--- src/rtl/leaky_pkg.sv ---
// Shared constants and helpers for the leaky LIF neuron array.
// Optional spike counters are enabled by defining LEAKY_SPIKE_CNT_EN.
package leaky_pkg;

   localparam logic RESET_ZERO = 1'b0;
   localparam logic RESET_SUB  = 1'b1;

   // Unsigned add clamped to 2^w-1; valid for w in 1..32.
   function automatic logic [31:0] sat_add(input logic [31:0] a,
                                           input logic [31:0] b,
                                           input int unsigned w);
      logic [32:0] s;
      logic [32:0] lim;
      s   = {1'b0, a} + {1'b0, b};
      lim = (33'd1 << w) - 33'd1;
      return (s > lim) ? lim[31:0] : s[31:0];
   endfunction

endpackage

--- src/rtl/leaky_lif_cell.sv ---
// One leaky integrate-and-fire channel: membrane state, refractory counter and fire logic.
// LEAKY_SPIKE_CNT_EN adds a saturating 8-bit spike counter with synchronous clear.
module leaky_lif_cell
   import leaky_pkg::*;
#(
   parameter int W      = 8,
   parameter int REFRAC = 2,
   parameter int SHW    = 3
) (
   input  logic           clk,
   input  logic           rst_n,
   input  logic           step_en,
   input  logic [W-1:0]   current,
   input  logic [W-1:0]   threshold,
   input  logic [SHW-1:0] leak_shift,
   input  logic           reset_mode,
`ifdef LEAKY_SPIKE_CNT_EN
   input  logic           cnt_clr,
   output logic [7:0]     spike_cnt,
`endif
   output logic [W-1:0]   state,
   output logic           spike,
   output logic           refrac_busy
);

   localparam int CW = (REFRAC < 1) ? 1 : $clog2(REFRAC + 1);
   localparam logic [CW-1:0] CNT_LOAD = CW'(REFRAC);
   localparam logic [CW-1:0] CNT_ONE  = CW'(1);

   logic [CW-1:0] cnt;
   logic [CW-1:0] cnt_nxt;
   logic [W-1:0]  decay;
   logic [W-1:0]  leaked;
   logic [W-1:0]  sum;
   logic [W-1:0]  state_nxt;
   logic          fire;
   logic          in_refrac;
   logic          spike_nxt;

   always_comb begin
      decay     = '0;
      leaked    = state;
      sum       = '0;
      fire      = 1'b0;
      in_refrac = (cnt != '0);
      state_nxt = state;
      cnt_nxt   = cnt;
      spike_nxt = 1'b0;

      // Shift amounts >= W naturally produce zero decay.
      if (leak_shift != '0)
         decay = state >> leak_shift;
      leaked = state - decay;
      sum    = W'(sat_add(32'(leaked), 32'(current), W));
      fire   = (threshold != '0) && (sum >= threshold);

      if (step_en) begin
         if (in_refrac) begin
            cnt_nxt = cnt - CNT_ONE;
         end else if (fire) begin
            spike_nxt = 1'b1;
            state_nxt = (reset_mode == RESET_SUB) ? (sum - threshold) : '0;
            cnt_nxt   = CNT_LOAD;
         end else begin
            state_nxt = sum;
         end
      end
   end

   always_ff @(posedge clk) begin
      if (!rst_n) begin
         state       <= '0;
         spike       <= 1'b0;
         cnt         <= '0;
         refrac_busy <= 1'b0;
      end else begin
         state       <= state_nxt;
         spike       <= spike_nxt;
         cnt         <= cnt_nxt;
         refrac_busy <= (cnt_nxt != '0);
      end
   end

`ifdef LEAKY_SPIKE_CNT_EN
   // Clear beats a same-cycle fire.
   always_ff @(posedge clk) begin
      if (!rst_n || cnt_clr)
         spike_cnt <= '0;
      else if (spike_nxt && (spike_cnt != 8'hFF))
         spike_cnt <= spike_cnt + 8'd1;
   end
`endif

endmodule

--- src/rtl/leaky_lif_array.sv ---
// N_CH parallel leaky LIF channels sharing threshold, leak shift and reset mode.
// Define LEAKY_SPIKE_CNT_EN to add per-channel spike counters (spike_cnt, cnt_clr).
module leaky_lif_array
   import leaky_pkg::*;
#(
   parameter int N_CH   = 4,
   parameter int W      = 8,
   parameter int REFRAC = 2,
   parameter int SHW    = 3
) (
   input  logic              clk,
   input  logic              rst_n,
   input  logic              step_en,
   input  logic [N_CH*W-1:0] current,
   input  logic [W-1:0]      threshold,
   input  logic [SHW-1:0]    leak_shift,
   input  logic              reset_mode,
`ifdef LEAKY_SPIKE_CNT_EN
   input  logic              cnt_clr,
   output logic [N_CH*8-1:0] spike_cnt,
`endif
   output logic [N_CH*W-1:0] state,
   output logic [N_CH-1:0]   spike,
   output logic [N_CH-1:0]   refrac_busy
);

   for (genvar c = 0; c < N_CH; c++) begin : g_ch
      leaky_lif_cell #(
         .W      (W),
         .REFRAC (REFRAC),
         .SHW    (SHW)
      ) u_cell (
         .clk         (clk),
         .rst_n       (rst_n),
         .step_en     (step_en),
         .current     (current[c*W +: W]),
         .threshold   (threshold),
         .leak_shift  (leak_shift),
         .reset_mode  (reset_mode),
`ifdef LEAKY_SPIKE_CNT_EN
         .cnt_clr     (cnt_clr),
         .spike_cnt   (spike_cnt[c*8 +: 8]),
`endif
         .state       (state[c*W +: W]),
         .spike       (spike[c]),
         .refrac_busy (refrac_busy[c])
      );
   end

endmodule

--- config.mk ---
export PLATFORM = ihp-sg13g2
export DESIGN_NAME = leaky_lif_array
export DESIGN_NICKNAME = d
export VERILOG_FILES = /design/src/rtl/leaky_pkg.sv /design/src/rtl/leaky_lif_cell.sv /design/src/rtl/leaky_lif_array.sv
export SDC_FILE = /design/constraint.sdc
export NUM_CORES = 1
export LEC_CHECK = 0
export BUFFER_PORTS_ARGS = -buffer_cell sg13g2_buf_2
export CAP_MARGIN = 40
export CELL_PAD_IN_SITES_DETAIL_PLACEMENT = 2
export CELL_PAD_IN_SITES_GLOBAL_PLACEMENT = 2
export CORE_MARGIN = 20
export CORE_UTILIZATION = 35
export CTS_BUF_LIST = sg13g2_buf_4 sg13g2_buf_8
export CTS_CLUSTER_SIZE = 4
export DETAILED_ROUTE_END_ITERATION = 10
export PLACE_DENSITY_LB_ADDON = 0.15
export RECOVER_POWER = 25
export REMOVE_ABC_BUFFERS = 1
export SETUP_SLACK_MARGIN = 0.02
export SLEW_MARGIN = 20
export SYNTH_ARGS = -nofsm -noshare
export SYNTH_HDL_FRONTEND = slang
export SYNTH_SLANG_ARGS = --single-unit
export TNS_END_PERCENT = 20
--- constraint.sdc ---
create_clock -name clk -period 3.4 [get_ports clk]
set_input_delay 0.68 -clock clk [delete_from_list [all_inputs] [get_ports clk]]
set_output_delay 0.68 -clock clk [all_outputs]
set_load 0.005 [all_outputs]
Yosys cells after proc, flatten, opt, wreduce, memory -nomap -nowiden. Cells that the tools add are included.

Register bits after elaboration: 48. Word-level logic and storage cells: 104.

Add/subtract/negate cells: 16. Magnitude comparators: 8. Reduce and logical (&&, ||, !) cells: 22. Multiplexer cells: 32. Bitwise logic cells: 6. Shift operators: 4.

Operators with widths (count): $mux 8 (16); $sub 8x8->8 (8); $add 8x8->9 (4); $gt 9x8->1 const B (4); $ge 8x8->1 (4); $shr 8x3->8 (4); $mux 2 (12); $reduce_bool 2->1 (8); $reduce_or 3->1 (4); $reduce_and 2->1 (4); $reduce_bool 8->1 (1); $sub 2x1->2 const B (4); $not 1->1 (6); $logic_and 1x1->1 (4); $mux 1 (4); $reduce_bool 3->1 (1).

Longest topological paths before layout. Gate-level depths: netlist of the first run.

Depth in word-level cells: 12. Gate-level depth with buffers: 27.

Cells and area by module. Synthesis of the first run repeated with hierarchy kept, for this count alone.

Cell total of the unflattened synthesis: 1332. Area total of the unflattened synthesis: 15377.6 um2.

By module, submodules not included: leaky_lif_cell (cells each 333, sequential area each 587.9 um2, area each 3844.4 um2, times used 4).

Worst setup path after synthesis of the first run. Ideal clock, no wire load.

Path kind: input port to flip-flop. Start point: input leak_shift[1]. End point: register g_ch[1].u_cell.state[5]. Path slack: -0.040 ns. Arrival time: 3.323 ns. Stages on the path: 25. Cells stage by stage: buf_16 -> nor2b_2 -> buf_8 -> a221oi_1 -> or3_1 -> buf_2 -> nand2_1 -> a221oi_1 -> buf_2 -> xnor2_1 -> mux2_1 -> a221oi_1 -> buf_1 -> a21oi_1 -> o21ai_1 -> buf_2 -> nand4_1 -> nand4_1 -> buf_4 -> a221oi_1 -> buf_4 -> or2_1 -> buf_4 -> a221oi_1 -> a21o_1.

Longest elaborated chain between the ends: 9. Elaborated cells between the ends (all ways): 12.

RTL lines: start: declaration (line leaky_lif_array.sv:16) `input logic [SHW-1:0] leak_shift,`; $shr 8x3->8 / $reduce_bool 3->1 (equally long branches) (line leaky_lif_cell.sv:52, leaky_lif_cell.sv:51); $mux 8 (*) (line leaky_lif_cell.sv:51) `if (leak_shift != '0)`; $sub 8x8->8 (*) (line leaky_lif_cell.sv:53) `leaked = state - decay;`; $add 8x8->9 (*) (line leaky_pkg.sv:14) `s = {1'b0, a} + {1'b0, b};`; $gt 9x8->1 (line leaky_pkg.sv:16) `return (s > lim) ? lim[31:0] : s[31:0];`; $mux 8 (*) (line leaky_pkg.sv:16); $sub 8x8->8 / $ge 8x8->1 (equally long branches) (line leaky_lif_cell.sv:62, leaky_lif_cell.sv:55); $mux 8 / $logic_and 1x1->1 (equally long branches) (line leaky_lif_cell.sv:62, leaky_lif_cell.sv:55); $mux 8 (*) (line leaky_lif_cell.sv:60) `end else if (fire) begin`; end signal: assignment (line leaky_lif_cell.sv:77) `state <= state_nxt;`; end: declaration (line leaky_lif_cell.sv:21) `output logic [W-1:0] state,`.

Mark *: on every way between the ends. The rest lies on a longest branch, timed or not. A chain may end at the register's enable or synchronous reset.

Final worst setup path of the first run.
Start point: input leak_shift[1]. End point: register g_ch[0].u_cell.state[6].

Longest elaborated chain between the ends: 9. Elaborated cells between the ends (all ways): 12.

RTL lines (line): $shr 8x3->8 / $reduce_bool 3->1 (equally long branches) (leaky_lif_cell.sv:52, leaky_lif_cell.sv:51); $mux 8 (*) (leaky_lif_cell.sv:51); $sub 8x8->8 (*) (leaky_lif_cell.sv:53); $add 8x8->9 (*) (leaky_pkg.sv:14); $gt 9x8->1 (leaky_pkg.sv:16); $mux 8 (*) (leaky_pkg.sv:16); $sub 8x8->8 / $ge 8x8->1 (equally long branches) (leaky_lif_cell.sv:62, leaky_lif_cell.sv:55); $mux 8 / $logic_and 1x1->1 (equally long branches) (leaky_lif_cell.sv:62, leaky_lif_cell.sv:55); $mux 8 (*) (leaky_lif_cell.sv:60); end signal: assignment (leaky_lif_cell.sv:77); end: declaration (leaky_lif_cell.sv:21).

Marked as above.

==> results of run 1 <==
[layout by cell type (no fill, tap or decap), types with 39 or more instances in the layout]
cell type	instances
mux2_1	40
o21ai_1	151
dfrbpq_1	48
buf_2	184
tiehi	48
and2_1	52
nand3_1	104
xnor2_1	72
nand2_1	121
buf_8	39
nor2_1	114
inv_1	58
nor3_1	45
a22oi_1	45
a221oi_1	55
nand4_1	46
a21o_1	47
a21oi_1	83
buf_1	512
[sequential cells by signal, summed over array words and instances (netlist names)]
register / count
g_ch.u_cell.refrac_busy: 4
g_ch.u_cell.cnt: 8
g_ch.u_cell.state: 32
g_ch.u_cell.spike: 4
[repair_timing]
item	CTS	global route
gates resized for setup	72	67
pin swaps	107	104
setup buffers	76	43
setup endpoints to repair	44	44
[how the worst max path moves through the flow]
stage / slack [ns] / depth (start not counted) / start / endpoint
global route: -0.56 / 27 / leak_shift[1] / g_ch[0].u_cell.state[6]$_SDFFE_PN0P_
finish: -0.36 / 27 / leak_shift[1] / g_ch[0].u_cell.state[6]$_SDFFE_PN0P_
detailed placement: -0.62 / 26 / leak_shift[1] / g_ch[3].u_cell.cnt[1]$_SDFF_PN0_
global placement: -0.48 / 21 / leak_shift[1] / g_ch[2].u_cell.state[0]$_SDFFE_PN0P_
CTS: -0.12 / 24 / leak_shift[1] / g_ch[0].u_cell.state[0]$_SDFFE_PN0P_
floorplan: -0.51 / 16 / leak_shift[0] / g_ch[0].u_cell.state[2]$_SDFFE_PN0P_
[per-stage QoR]
| step | worst slack, ns | util |
|---|---|---|
| floorplan | -0.5145 | - |
| global placement | -0.4756 | 0.4150 |
| detailed placement | -0.6246 | 0.4151 |
| CTS | -0.1237 | 0.4383 |
| global route | -0.5588 | 0.4497 |
| finish | -0.3620 | 0.4497 |
[layout make-up]
| class | instances | share of cell area |
|---|---|---|
| Tie cell | 48 | 0.01485 |
| Clock buffer | 9 | 0.009052 |
| Timing Repair Buffer | 742 | 0.2750 |
| Sequential cell | 48 | 0.1003 |
| Multi-Input combinational cell | 1286 | 0.5862 |
| Inverter | 62 | 0.01470 |
[per-layer routing]
metal	global-route usage	vias up
Metal1	-	6822
Metal2	0.2909	6748
Metal3	0.1737	354
Metal4	0.004442	6
Metal5	0.0004241	-
[worst max-delay path: stages]
cell	delay, ns
buf_16	0.05
buf_16	0.07
mux2_2	0.20
buf_8	0.09
a22oi_1	0.16
a21oi_2	0.10
buf_2	0.10
buf_8	0.08
a221oi_1	0.20
nor2_2	0.08
buf_2	0.10
xor2_1	0.17
buf_1	0.12
o21ai_1	0.06
o21ai_1	0.12
xnor2_1	0.11
buf_2	0.12
buf_1	0.10
nand3_1	0.13
and3_1	0.13
o21ai_1	0.17
a22oi_1	0.14
buf_1	0.11
buf_8	0.09
a21oi_1	0.10
mux2_1	0.13
a21o_1	0.10
[logic make-up (layout without fill, tap and decap cells)]
group / after synthesis / after routing
multiplexers: 44 / 44
flip-flops: 48 / 48
XOR/XNOR: 88 / 88
other: 1 / 48
AO/OA/AOI/OAI: 413 / 413
buffers and inverters: 313 / 813
AND/OR/NAND/NOR: 741 / 741
==> impl_results.md, run 1 <==
- XOR/XNOR share of the synthesized area: 0.06875
- Max Freq: 265.8 MHz
- Min-delay src: g_ch[0].u_cell.state[5]$_SDFFE_PN0P_
- Maxcap violations: 0
- DRC Markers: 0
- Clock Sinks: 48
- Routed vias/inst: 6.346
- Yosys reg bits: 48
- Worst r2r dst: g_ch[0].u_cell.state[6]$_SDFFE_PN0P_
- Placed Cells: 2,070
- Top post-synthesis cells by area: dfrbpq_1, o21ai_1, xnor2_1
- Hold WS: 0.3464 ns
- First-pass iteration count of the detailed router: 4
- Post-DP HPWL: 52,390 um
- Hold WC Path Type: reg -> reg
- RSZ-0062 raised after global routing: true
- Yosys cell types: 42
- # diodes: 0
- Routed WL per cell: 31.04 um
- Slew Limit Headroom: 0.8616
- Clk slew on worst S/H paths: 0.03 ns
- Filler cells: 3,837
- FP Rows: 60
- Finished Cell Area: 23,450 um^2
- FF-to-FF Start: g_ch[0].u_cell.state[5]$_SDFFE_PN0P_
- DIE AREA: 73,120 um^2
- First-pass GRT wire length: 98,980 um
- Final setup viols: 44
- Final setup TNS: -10.03 ns
- CP max FO: 8
- Sequential-to-total area share from yosys stat: 0.1266
- Chip Width: 270.4 um
- CP startpoint kind: primary input
- GRT Overall Usage: 0.1141
- Post-layout net count: 2,244
- Synthesized area per cell: 11.28 um^2
- Post-synth top area cell: dfrbpq_1
- CTS Hold Bufs: 0
- Post-Syn Area: 18,580 um^2
- GR Overflow Total: 0
- Hold path cells: 2
- Finished Layout Cells: 2,195
- Main flop type after synthesis: dfrbpq_1
- Synth-to-Final Area Change: 26.21%
- WL Metal4: 2027 um
- Fin crit period: 3.762 ns
- WL final: 68,130 um
- Commonest cells in the netlist: o21ai_1, buf_1, nand2_1
- Failing checks: setup timing
- Post-synth top area share: 0.1266
- Fraction of the mapped netlist area in simple logic gates: 0.3731
- Crit. End Element: flop
- # H-tree levels: 3
- WHS Endpoint: g_ch[0].u_cell.state[5]$_SDFFE_PN0P_
- Ys Warns: 1
- Number of max-fanout violations in the final report: 0
- Setup slack, reg-to-reg: 0.07 ns
- Routed Antenna Nets: 0
- Max Slew Vio Count: 0
- Fraction of layout cells with a size suffix above 1: 0.1535
- Synth Instances: 1,648
- WP data required: 3.47 ns
- Largest family of logic cells by synthesized area: simple AND/OR/NAND/NOR gates
- Vias in the first global route: 14,080
- Tcrit/Tclk final: 1.106
- Complex-gate fraction of the synthesized area: 0.2341
- Crit path DAT: 3.83 ns
- Status: finished with violations
- Skew-Pair Late Insertion Delay: 0.19 ns
- Clock Tree Buf Depth: 2
- Crit path kind: in -> reg
- Die Y: 270.4 um
- Max layer used: Metal5
- Initial Util: 0.3563
- Register area: 2351 um^2
- Layout Skew: 0.01143 ns
- Largest net degree at the start of global routing: 9
- Root buf cell: buf_8
- FF-to-FF path depth: 25
- WL Metal2: 37,930 um
- Multi-input logic area: 13,750 um^2
- Tap cell count: 0
- Drt initial violations: 818
- Final Hold Fails: 0
- Port bufs: 86
- Worst slew pin tran: 0.3471 ns
- Initial antenna violation count: 0
- Metal3 routed WL: 28,150 um
- DP Area: 21,650 um^2
- Core Region: 52,150 um^2
- Clock tree from TritonCTS: done
- Vias: 13,930
- CTS Buf Count: 9
- Final setup margin: -0.3620 ns
- I/O pin count: 87
- RePlAce Congestion: 0.4976
- Multiplexer share of the synthesized area: 0.04619
- Count leader, synth: o21ai_1
Power of run 1 is left out: the tool's default activity adds up to more than one toggle a clock period on the data nets, which glitch-free logic cannot reach.
==> run 2, diff against run 1 <==
==> constraint.sdc (replaced) <==
create_clock -name clk -period 3.4 [get_ports clk]
set_input_delay 0.34 -clock clk [delete_from_list [all_inputs] [get_ports clk]]
set_output_delay 0.34 -clock clk [all_outputs]
set_load 0.005 [all_outputs]
==> impl_results.md, run 2 (synthesized netlist as in run 1, its figures left out) <==
- Hold WC Path Type: reg -> reg
- Tcrit/Tclk final: 0.9864 (-0.1201)
- CP max stage cell: a221oi_1
- Initial antenna violation count: 0 (unchanged)
- Max reg flops: 32 (unchanged)
- FF-to-FF Start: g_ch[3].u_cell.state[7]$_SDFFE_PN0P_
- Largest regs: g_ch.u_cell.state: 32 flops, g_ch.u_cell.cnt: 8 flops
- DIE AREA: 73,120 um^2 (unchanged)
- Max layer used: Metal5
- Crit path kind: in -> reg
- Max incr delay on CP: 0.24 ns (+0.04 ns)
- Max Freq: 298.2 MHz (+12%)
- Finished Cell Area: 22,250 um^2 (-5.1%)
- Largest net degree at the start of global routing: 9 (unchanged)
- Skew-Pair Late Insertion Delay: 0.19 ns (about the same)
- Final Hold Fails: 0 (unchanged)
- CP top delay family: compound AO/OA/AOI/OAI gates
- Routed Antenna Nets: 0 (unchanged)
- WP data required: 3.45 ns (-0.02 ns)
- Max Slew Vio Count: 0 (unchanged)
- CTS Buf Count: 9 (unchanged)
- RSZ-0062 raised after global routing: true
- Crit path DAT: 3.40 ns (-0.43 ns)
- Post-DP HPWL: 52,460 um (+0.13%)
- GR Overflow Total: 0 (unchanged)
- I/O pin count: 87 (unchanged)
- WL final: 63,830 um (-6.3%)
- Fraction of layout cells with a size suffix above 1: 0.1345 (-0.01904)
- Initial Util: 0.3563 (unchanged)
- FP Rows: 60 (unchanged)
- Tap cell count: 0 (unchanged)
- Drt initial violations: 674 (-18%)
- First-pass iteration count of the detailed router: 4 (unchanged)
- First-pass GRT wire length: 94,850 um (-4.2%)
- Biggest register: g_ch.u_cell.state
- Routed vias/inst: 6.307 (-0.62%)
- Die Y: 270.4 um (unchanged)
- Maxcap violations: 0 (unchanged)
- Number of max-fanout violations in the final report: 0 (unchanged)
- Port bufs: 86 (unchanged)
- Leading cell type in the layout, fill and taps excluded: buf_1
- Worst r2r dst: g_ch[3].u_cell.state[5]$_SDFFE_PN0P_
- Clock Sinks: 48 (unchanged)
- Min-delay src: g_ch[0].u_cell.cnt[0]$_SDFF_PN0_
- Chip Width: 270.4 um (unchanged)
- Worst slew pin tran: 0.3952 ns (+0.04818 ns)
- Metal3 routed WL: 27,220 um (-3.3%)
- DRC Markers: 0 (unchanged)
- Status: completed
- GRT Overall Usage: 0.1097 (-0.004393)
- Slew Limit Headroom: 0.8424 (-0.01922)
- Routed WL per cell: 30.66 um (-1.2%)
- Vias: 13,130 (-5.7%)
- Fin crit period: 3.354 ns (-0.4084 ns)
- DP Area: 21,110 um^2 (-2.5%)
- Setup slack, reg-to-reg: 0.11 ns (+0.04 ns)
- FF-to-FF path depth: 24 (-4.0%)
- RePlAce Congestion: 0.5003 (+0.54%)
- Hold path cells: 2 (unchanged)
- Synth-to-Final Area Change: 19.75%
- Post-layout net count: 2,131 (-5.0%)
- Vias in the first global route: 13,330 (-5.3%)
- Cell mode on critical path: buf_1
- Layout Skew: 0.007280 ns (-0.004151 ns)
- Commonest cells after routing, fill and taps aside: buf_1, buf_2, o21ai_1, nand2_1, nor2_1
- WL Metal2: 34,590 um (-8.8%)
- CP startpoint kind: primary input
- WHS Endpoint: g_ch[0].u_cell.cnt[0]$_SDFF_PN0_
- Crit. Startpoint: leak_shift[1]
- # H-tree levels: 3 (unchanged)
- Worst Path Buf+Inv: 9 (-2)
- Core Region: 52,150 um^2 (unchanged)
- Root buf cell: buf_8
- Clock tree from TritonCTS: done
- Final setup viols: 0 (-100%)
- Clk slew on worst S/H paths: 0.03 ns (about the same)
- # diodes: 0 (unchanged)
- Crit. End Element: flop
- Clock Tree Buf Depth: 2 (unchanged)
- WL Metal4: 1993 um (-1.7%)
- CP max FO: 6 (-2)
## run 2: changes by cell type in the layout (fill, tap and decap cells not counted), moves of 5 or more
cell / before / now
buf_1: 512 / 433
buf_2: 184 / 157
buf_8: 39 / 28
a21oi_1: 83 / 93
a21oi_2: 30 / 20
buf_4: 12 / 17
nor4_1: 14 / 19
nor4_2: 11 / 6
## run 2: repair_timing
item                                    CTS  global route
setup buffers                             6            57
hold endpoints to repair                  0             0
resized for setup                         4            88
hold buffers                              0             0
pin swaps                                 6            97
endpoints found under the setup margin   31            44
## run 2: how the worst max path moves through the flow
| stage | endpoint | slack [ns] | cells past startpoint |
|---|---|---|---|
| after CTS | g_ch[0].u_cell.state[5]$_SDFFE_PN0P_ | 0.02 | 24 |
| after detailed placement | g_ch[2].u_cell.state[3]$_SDFFE_PN0P_ | -0.30 | 22 |
| final | g_ch[0].u_cell.state[2]$_SDFFE_PN0P_ | 0.05 | 25 |
| after floorplan | g_ch[0].u_cell.state[2]$_SDFFE_PN0P_ | -0.17 | 16 |
| after global placement | g_ch[0].u_cell.state[4]$_SDFFE_PN0P_ | -0.12 | 23 |
| after global routing | g_ch[3].u_cell.state[5]$_SDFFE_PN0P_ | -0.20 | 26 |
## run 2: tightest hold or removal path: stages, from the launching register on
cell and delay, ns:
dfrbpq_1 0.18, nand2b_1 0.06, a21oi_1 0.06
## run 2: routing by layer
layer / track usage / vias to the layer above
Metal2: 0.2772 / 6247
Metal5: 0 / -
Metal4: 0.001836 / 3
Metal1: - / 6605
Metal3: 0.1713 / 276
## run 2: per-stage QoR
stage / worst slack (ns) / std cells / setup TNS [ns] / hold slack, ns / utilization
after floorplan: -0.1745 / 1444 / -0.6122 / 0.2916 / -
after global placement: -0.1233 / 2010 / -1.920 / 0.3045 / 0.4048
after detailed placement: -0.2994 / 2010 / -8.341 / 0.3277 / 0.4048
after CTS: 0.01975 / 2025 / 0 / 0.3380 / 0.4103
after global routing: -0.2046 / 2082 / -3.751 / 0.3532 / 0.4267
final: 0.04635 / 2082 / 0 / 0.3361 / 0.4267
## run 2: cell type report
| class | instances | area [um^2] |
|---|---|---|
| Fill cell | 3898 | 29890 |
| Multi-Input combinational cell | 1286 | 13600 |
| Timing Repair Buffer | 629 | 5398 |
| Sequential cell | 48 | 2351 |
| Tie cell | 48 | 348.4 |
| Inverter | 62 | 342.9 |
| Clock buffer | 9 | 212.3 |
Power of run 2 is left out for the same reason.
==> run 3, diff against run 2 <==
==> constraint.sdc (replaced) <==
create_clock -name clk -period 3.4 [get_ports clk]
set_input_delay 0.17 -clock clk [delete_from_list [all_inputs] [get_ports clk]]
set_output_delay 0.17 -clock clk [all_outputs]
set_load 0.005 [all_outputs]
==> impl_results.md, run 3 (synthesized netlist as in run 1, its figures left out) <==
- Clock Sinks: 48 (unchanged)
- Leading cell type in the layout, fill and taps excluded: buf_1
- Vias: 12,050 (-8.2%)
- Hold WS: 0.2463 ns (-0.08988 ns)
- Vias in the first global route: 12,480 (-6.4%)
- Root buf cell: buf_8
- RSZ-0062 raised after global routing: true
- Cell mode on critical path: a221oi_1
- Grt peak-use layer: Metal2
- LEAKAGE: 2.017 uW
- Crit path DAT: 3.33 ns (-0.07 ns)
- WL Metal4: 1542 um (-23%)
- Fraction of layout cells with a size suffix above 1: 0.1130 (-0.02150)
- Fin crit period: 3.258 ns (-0.09531 ns)
- Port bufs: 86 (unchanged)
- Final setup viols: 0 (unchanged)
- Skew-Pair Late Insertion Delay: 0.19 ns (about the same)
- Crit path kind: in -> reg
- CP max FO: 8 (+2)
- Metal3 Use GR: 0.1649 (-0.006419)
- Register area: 2361 um^2 (+0.39%)
- Clk slew on worst S/H paths: 0.03 ns (about the same)
- WL Metal2: 31,690 um (-8.4%)
- Initial Util: 0.3563 (unchanged)
- # H-tree levels: 3 (unchanged)
- First-pass iteration count of the detailed router: 4 (unchanged)
- CTS Buf Count: 9 (unchanged)
- GRT Overall Usage: 0.1031 (-0.006602)
- Commonest cells after routing, fill and taps aside: buf_1, o21ai_1, nand2_1, buf_2, nor2_1
- Clock tree from TritonCTS: done
- Worst Path Buf+Inv: 7 (-2)
- Status: completed
- Post-DP HPWL: 48,910 um (-6.8%)
- Worst IR Drop VDD: 0.01140 V
- Max incr delay on CP: 0.24 ns (about the same)
- Max reg flops: 32 (unchanged)
- Max Slew Vio Count: 0 (unchanged)
- Tap cell count: 0 (unchanged)
- Routed Antenna Nets: 0 (unchanged)
- GR Overflow Total: 0 (unchanged)
- Worst slew pin tran: 0.3658 ns (-0.02945 ns)
- Number of max-fanout violations in the final report: 0 (unchanged)
- CTS Hold Bufs: 0 (unchanged)
- Filler cells: 3,932 (+0.87%)
- DRC Markers: 0 (unchanged)
- First-pass GRT wire length: 88,340 um (-6.9%)
- Final Hold Fails: 0 (unchanged)
- # diodes: 0 (unchanged)
- DIE AREA: 73,120 um^2 (unchanged)
- Core Region: 52,150 um^2 (unchanged)
- Max Freq: 306.9 MHz (+2.9%)
- Initial antenna violation count: 0 (unchanged)
- RePlAce Congestion: 0.4987 (-0.32%)
- Tcrit/Tclk final: 0.9583 (-0.02803)
- Chip Width: 270.4 um (unchanged)
- Routed WL per cell: 32.31 um (+5.4%)
- Clock Tree Buf Depth: 2 (unchanged)
- PwrDens: 477.6 nW/um^2
- Largest net degree at the start of global routing: 9 (unchanged)
- Slew Limit Headroom: 0.8541 (+0.01175)
- Multi-input logic area: 13,500 um^2 (-0.69%)
- Routed vias/inst: 6.545 (+3.8%)
- Biggest register: g_ch.u_cell.state
- Final Util: 0.3832 (-0.04353)
- WL final: 59,490 um (-6.8%)
- I/O pin count: 87 (unchanged)
- Drt initial violations: 700 (+3.9%)
- Hold WC Path Type: in -> reg
- Synth-to-Final Area Change: 7.538%
- Largest regs: g_ch.u_cell.state: 32 flops, g_ch.u_cell.cnt: 8 flops
- WP data required: 3.47 ns (+0.02 ns)
- Metal3 routed WL: 26,230 um (-3.7%)
- CP max stage cell: a221oi_1
- CP startpoint kind: primary input
- Die Y: 270.4 um (unchanged)
- Post-layout net count: 1,890 (-11%)
- CP top delay family: compound AO/OA/AOI/OAI gates
- CP Cell Sequence: buf_2 > buf_2 > buf_8 > mux2_1 > a221oi_1 > or3_1 > nand2_1 > a221oi_1 > buf_1 > o21ai_1 > a22oi_1 > buf_1 > xor2_1 > or2_1 > o21ai_1 > nand4_1 > nand4_1 > a221oi_1 > buf_2 > buf_1 > o21ai_1 > a221oi_1 > a21o_1
- FP Rows: 60 (unchanged)
- Crit. End Element: flop
- Metal4 Track Usage GR: 0.001954 (+0.0001184)
- Maxcap violations: 0 (unchanged)
- Layout Skew: 0.007064 ns (-0.0002159 ns)
- GRT Metal2 Usage: 0.2553 (-0.02185)
## run 3: cell count changes in the layout (fill, tap and decap cells not counted), sizes merged
| cell | previous run | this run |
|---|---|---|
| buf | 638 | 397 |
## run 3: path summary, 6_finish.rpt
kind	from	to	slack (ns)	cells past startpoint
max	leak_shift[1]	g_ch[1].u_cell.state[5]$_SDFFE_PN0P_	0.14	23
min	rst_n	g_ch[1].u_cell.state[4]$_SDFFE_PN0P_	0.25	3
max reg2reg	g_ch[1].u_cell.state[5]$_SDFFE_PN0P_	g_ch[1].u_cell.state[5]$_SDFFE_PN0P_	0.15	21
min reg2reg	g_ch[2].u_cell.cnt[1]$_SDFF_PN0_	g_ch[2].u_cell.cnt[0]$_SDFF_PN0_	0.34	2
## run 3: through the flow
stage / power [uW] / setup slack, ns / setup TNS [ns] / cells / area, um^2
floorplan: 6112 / -0.004481 / -0.004481 / 1444 / 16460
global placement: 8498 / -0.1833 / -1.706 / 1776 / 19220
detailed placement: 8772 / -0.2325 / -4.225 / 1776 / 19220
CTS: 9199 / 0.04229 / 0 / 1786 / 19440
global route: 10390 / -0.1370 / -1.378 / 1841 / 19980
finish: 9544 / 0.1417 / 0 / 1841 / 19980
## run 3: report_power, final
| part | internal, uW | switching [uW] | total [uW] |
|---|---|---|---|
| Clock | 195 | 176 | 373 |
| Combinational | 3310 | 4600 | 7900 |
| Sequential | 1080 | 192 | 1270 |
## run 3: repair_timing
| item | 4_1_cts | 5_1_grt |
|---|---|---|
| setup buffers | 1 | 55 |
| resized for setup | 0 | 40 |
| endpoints found under the setup margin | 11 | 44 |
| pin swaps | 1 | 59 |
## run 3: cell type report
cell class / count / area share
repair buffers: 388 / 0.1607
tie cells: 48 / 0.01743
flip-flops and latches: 48 / 0.1181
inverters: 62 / 0.01725
clock buffers: 9 / 0.01062
multi-input cells: 1286 / 0.6758
## run 3: worst reg2reg max path, delay by kind of cell, from the launching register on
family                    cells  stage delay (ns)
muxes                         1             0.15
and+or+nand+nor               4             0.47
xor gates and xnor gates      1             0.17
AOI/OAI and AO/OA            10             1.46
DFF                           1             0.24
buffers and inverters         5             0.63
## run 3: routing by layer
layer | up-vias | part of all wire
Metal1 | 6117 | -
Metal2 | 5723 | 0.53
Metal3 | 205 | 0.44
Metal4 | 5 | 0.026
Metal5 | - | 0.00052
Power figures use the tool's default switching activity.
